$ cat config.mk
export PLATFORM = ihp-sg13g2
export DESIGN_NAME = load_wb_ctrl
export DESIGN_NICKNAME = d
export VERILOG_FILES = /design/src/rtl/cpu_pkg.sv /design/src/rtl/load_wb_ctrl.sv
export SDC_FILE = /design/constraint.sdc
export NUM_CORES = 1
export LEC_CHECK = 0
export BUFFER_PORTS_ARGS = -buffer_cell sg13g2_buf_2
export CORE_MARGIN = 17
export CORE_UTILIZATION = 45
export CTS_CLUSTER_SIZE = 6
export DETAILED_ROUTE_END_ITERATION = 6
export PLACE_DENSITY = 0.74
export SLEW_MARGIN = 30
export SYNTH_ARGS = -nofsm -noshare
export SYNTH_HDL_FRONTEND = slang
export SYNTH_SLANG_ARGS = --single-unit
$ cat constraint.sdc
create_clock -name clk -period 2.9 [get_ports clk]
set_input_delay 0 -clock clk [delete_from_list [all_inputs] [get_ports clk]]
set_output_delay 0 -clock clk [all_outputs]
set_load 0.02 [all_outputs]
$ cat src/rtl/cpu_pkg.sv
// Shared CPU definitions used by the data-memory / writeback controller.
package cpu_pkg;

  // Controller sequencing states, 2-bit encoding.
  typedef enum logic [1:0] {
    S_IDLE = 2'd0,
    S_WAIT = 2'd1,
    S_ERR  = 2'd2
  } state_e;

  // Architectural zero register: writes to it are suppressed.
  localparam logic [4:0] REG_ZERO = 5'd0;

endpackage

$ cat src/rtl/load_wb_ctrl.sv
// Load/store sequencer and registered writeback stage.
// Turns decoded memory instructions into a req/ack transaction on a
// variable-latency data memory, stalls the core while it is outstanding,
// and drives a one-cycle writeback pulse into the register file.
module load_wb_ctrl
  import cpu_pkg::*;
#(
  parameter int TIMEOUT = 16,
  parameter int CNT_W   = 8
) (
  input  logic        clk,
  input  logic        rst_n,
  input  logic        instr_valid,
  input  logic        mem_read,
  input  logic        mem_write,
  input  logic        reg_write,
  input  logic [4:0]  rd,
  input  logic [31:0] alu_data,
  input  logic [31:0] store_data,
  output logic        mem_req,
  output logic        mem_we,
  output logic [31:0] mem_addr,
  output logic [31:0] mem_wdata,
  input  logic [31:0] mem_rdata,
  input  logic        mem_ack,
  output logic        stall,
  output logic        wb_en,
  output logic [4:0]  wb_rd,
  output logic [31:0] wb_data,
  output logic        m2reg,
  output logic        bus_err
);

  // Last counter value before the timeout fires.
  localparam logic [CNT_W-1:0] CNT_LAST = CNT_W'(TIMEOUT - 1);

  state_e           state_q, state_d;
  logic [CNT_W-1:0] cnt_q, cnt_d;

  // Transaction context captured when a memory instruction is accepted.
  logic [4:0] rd_q;
  logic       ld_q;
  logic       rw_q;
  logic       we_q;

  logic accept;  // memory instruction accepted this cycle
  logic wb_alu;  // ALU result writes back next cycle
  logic wb_mem;  // load data writes back next cycle

  // Request/error flags come straight from the registered state so an
  // asynchronous reset drops them without waiting for a clock.
  assign mem_req = (state_q == S_WAIT);
  assign mem_we  = mem_req & we_q;
  assign bus_err = (state_q == S_ERR);

  // State and timeout counter register.
  always_ff @(posedge clk or negedge rst_n) begin
    if (!rst_n) begin
      state_q <= S_IDLE;
      cnt_q   <= '0;
    end else begin
      state_q <= state_d;
      cnt_q   <= cnt_d;
    end
  end

  // Next-state, counter, stall and writeback-trigger decode.
  always_comb begin
    state_d = state_q;
    cnt_d   = cnt_q;
    accept  = 1'b0;
    wb_alu  = 1'b0;
    wb_mem  = 1'b0;
    stall   = 1'b0;
    case (state_q)
      S_IDLE: begin
        stall = instr_valid & (mem_read | mem_write);
        if (instr_valid) begin
          if (mem_read && mem_write) begin
            state_d = S_ERR;
          end else if (mem_read || mem_write) begin
            accept  = 1'b1;
            cnt_d   = '0;
            state_d = S_WAIT;
          end else if (reg_write) begin
            wb_alu = 1'b1;
          end
        end
      end
      S_WAIT: begin
        stall = ~mem_ack;
        // An ack in the final timeout cycle still completes normally.
        if (mem_ack) begin
          wb_mem  = ld_q & rw_q;
          cnt_d   = '0;
          state_d = S_IDLE;
        end else if (cnt_q == CNT_LAST) begin
          state_d = S_ERR;
        end else begin
          cnt_d = cnt_q + CNT_W'(1);
        end
      end
      S_ERR: begin
        stall = 1'b1;
      end
      default: begin
        state_d = S_IDLE;
      end
    endcase
  end

  // Capture address, store data and instruction context on accept; they
  // stay stable for the whole time mem_req is high.
  always_ff @(posedge clk or negedge rst_n) begin
    if (!rst_n) begin
      mem_addr  <= '0;
      mem_wdata <= '0;
      rd_q      <= '0;
      ld_q      <= 1'b0;
      rw_q      <= 1'b0;
      we_q      <= 1'b0;
    end else if (accept) begin
      mem_addr  <= alu_data;
      mem_wdata <= store_data;
      rd_q      <= rd;
      ld_q      <= mem_read;
      rw_q      <= reg_write;
      we_q      <= mem_write;
    end
  end

  // Registered writeback stage: wb_en is a single-cycle pulse; index, data
  // and source select hold their last value between writebacks.
  always_ff @(posedge clk or negedge rst_n) begin
    if (!rst_n) begin
      wb_en   <= 1'b0;
      wb_rd   <= '0;
      wb_data <= '0;
      m2reg   <= 1'b0;
    end else begin
      wb_en <= 1'b0;
      if (wb_alu) begin
        wb_en   <= (rd != REG_ZERO);
        wb_rd   <= rd;
        wb_data <= alu_data;
        m2reg   <= 1'b0;
      end else if (wb_mem) begin
        wb_en   <= (rd_q != REG_ZERO);
        wb_rd   <= rd_q;
        wb_data <= mem_rdata;
        m2reg   <= 1'b1;
      end
    end
  end

endmodule

==> flow_metrics.env <==
export IMPL_vias_per_cell=5.744
export IMPL_grtUsageTotal_pct=10.06
export IMPL_cts_hold_buffers=107
export IMPL_synth_comb_area_leader="multiplexers"
export IMPL_fin_nets=860
export IMPL_drc=0
export IMPL_clkSlewWorstSetupHoldPaths_ns=0.03
export IMPL_drive_gt1_share_pct=36.59
export IMPL_grt_overflow=0
export IMPL_fp_dieArea_sq_um=32760
export IMPL_post_route_period_util_pct=71.95
export IMPL_synth_top_cell_area_share_pct=60.96
export IMPL_yosysWarnings=1
export IMPL_dp_hpwl_um=16530
export IMPL_rsz0062_at_grt="false"
export IMPL_diodes=0
export IMPL_grt_pass1_vias=4790
export IMPL_vias=4348
export IMPL_top_level_ports=215
export IMPL_dpl_instance_area_sq_um=11550
export IMPL_p_per_area_nw_per_um2=317.4
export IMPL_die_x_um=181.0
export IMPL_synth_ff_latch_count=121
export IMPL_finalHoldViolations=0
export IMPL_core_area_sq_um=21030
export IMPL_fmax_mhz=479.2
export IMPL_cts_buffer_depth=3
export IMPL_tns_ns=0
export IMPL_grt_max_degree=17
export IMPL_relSlewSlack_pct=84.53
export IMPL_crit_path_end_kind="register"
export IMPL_critical_path_required_ns=3.15
export IMPL_h_tree_depth=5
export IMPL_hp_class="input pin to register"
export IMPL_synth_common_cells="mux2_1, dfrbpq_1, o21ai_1"
export IMPL_cts_root_buf="buf_8"
export IMPL_initial_core_util_pct=46.24
export IMPL_cts_resized_gates=0
export IMPL_numClockSinks=121
export IMPL_wl_per_cell_um=32.22
export IMPL_setup_violations=0
export IMPL_synthXorXnorAreaFrac_pct=0.1493
export IMPL_clock_latency_ns=0.37
export IMPL_netlist_instances=361
export IMPL_cap_violations=0
export IMPL_portBuffers=214
export IMPL_synth_area_sq_um=9723
export IMPL_yosysSeqAreaShare_pct=60.96
export IMPL_drv_fanout=1
export IMPL_path_max_fanout=8
export IMPL_cts_tree="done"
export IMPL_routabilityCongestion=0.5906
export IMPL_cts_buffers=49
export IMPL_dr_pass1_iters=4
export IMPL_fin_crit_ns=2.087
export IMPL_fp_dieH_um=181.0
export IMPL_tightest_slew_ns=0.3878
export IMPL_syn_area_per_cell_sq_um=26.93
export IMPL_synth_most_common_cell="mux2_1"
export IMPL_synthFlopType="dfrbpq_1"
export IMPL_power_leakage_uw=0.5578
export IMPL_crit_type="register to register"
export IMPL_yosys_area_share_simple_pct=4.049
export IMPL_vdd_drop_max_v=0.004135
export IMPL_drt_initial_drc_count=241
export IMPL_rows=38
export IMPL_final_max_slew_viol_count=0
export IMPL_yosys_area_top_type="dfrbpq_1"
export IMPL_tap_cells=0
export IMPL_cts_setup_buffers=0
export IMPL_syn_nets=469
export IMPL_run_status="finished with violations"
export IMPL_drt_total_wl_um=24390
export IMPL_ant_nets=0
export IMPL_synth_area_top_cells="dfrbpq_1, mux2_1, mux2_2, buf_8, o21ai_1"
export IMPL_skew_ns=0.005969
export IMPL_synth_compound_area_share_pct=2.574
export IMPL_ys_types=33
export IMPL_antenna_found_initial=0
export IMPL_arrival_ns=2.33
export IMPL_grt_first_pass_wirelength_um=37270
export IMPL_violations="max-fanout violations"
export IMPL_post_route_cell_area_sq_um=14840
export IMPL_synth_mux_area_share_pct=27.41
export IMPL_areaGrowthSynthToFinish_pct=52.64
export IMPL_start_kind="register"
## sequential cells by signal (all words and copies together), names as in the netlist
name	count
ld_q	1
rw_q	1
mem_addr	32
wb_data	32
state_q	2
wb_en	1
cnt_q	8
rd_q	5
wb_rd	5
we_q	1
mem_wdata	32
m2reg	1
## per-layer routing
layer,routed length (um),share of wire [%],up-vias,GRT usage (%)
Metal1,-,-,2194,-
Metal2,13600,56,2085,26.33
Metal3,10530,43,69,15.24
Metal4,258,1.1,0,0
Metal5,0,0,-,0
## report_power, final
group	internal, uW	switching [uW]	total [uW]
logic	104	59.1	164
registers	2260	2.17	2260
clock network	1640	647	2290
## stage by stage
stage | total power [uW] | setup slack, ns | cells | hold WS, ns | util [%]
3_3_place_gp | 2364 | 1.338 | 594 | 0.1881 | 54.94
6_report | 4710 | 0.8134 | 757 | 0.1904 | 70.58
3_5_place_dp | 2366 | 1.231 | 594 | 0.1894 | 54.94
5_1_grt | 4816 | 0.7299 | 757 | 0.1644 | 70.58
4_1_cts | 4719 | 0.8648 | 757 | 0.1683 | 70.58
2_1_floorplan | 2284 | 1.725 | 361 | 0.08126 | -
## layout make-up
| cell class | count | area (sq um) |
|---|---|---|
| Fill cell | 801 | 6187 |
| Sequential cell | 121 | 5928 |
| Timing Repair Buffer | 364 | 4003 |
| Multi-Input combinational cell | 210 | 3324 |
| Clock buffer | 49 | 1504 |
| Inverter | 6 | 45.36 |
| Clock inverter | 7 | 38.10 |
## path summary, 6_finish.rpt
| path | from | end | slack [ns] | cells after the start |
|---|---|---|---|---|
| max reg2reg | state_q[1] | wb_data[20] | 0.81 | 8 |
| min | store_data[31] | mem_wdata[31] | 0.19 | 3 |
| min reg2reg | we_q | we_q | 0.28 | 2 |
| max in group asynchronous | rst_n | wb_data[5] | 1.78 | 6 |
| min in group asynchronous | rst_n | wb_data[20] | 0.25 | 2 |
| max | state_q[1] | wb_data[20] | 0.81 | 8 |
## critical path, stage by stage, from the launching register on
cell	delay, ns
dfrbpq_1	0.20
nand2b_2	0.18
inv_8	0.03
and4_1	0.27
buf_1	0.25
buf_1	0.28
mux2_1	0.25
mux2_1	0.13
dlygate4sd3_1	0.38
## cells in the final DEF, fill, tap and decap left out, drive strengths merged, types with 3 or more instances in the layout
cell / synthesis / routed
inv: 6 / 13
a221oi: 3 / 3
o21ai: 14 / 14
nor2b: 3 / 3
nand2: 3 / 3
nor2: 7 / 7
mux2: 146 / 146
a21oi: 3 / 3
nor3: 4 / 4
nand4: 5 / 5
dlygate4sd3: 0 / 107
buf: 24 / 306
dfrbpq: 121 / 121
## cells by family (layout without fill, tap and decap cells)
group           count (synthesis)  after routing
xor+xnor                        1              1
simple gates                   39             39
compound gates                 24             24
mux                           146            146
buf+inv                        30            426
flops                         121            121
(Power assumes the default switching activity.)
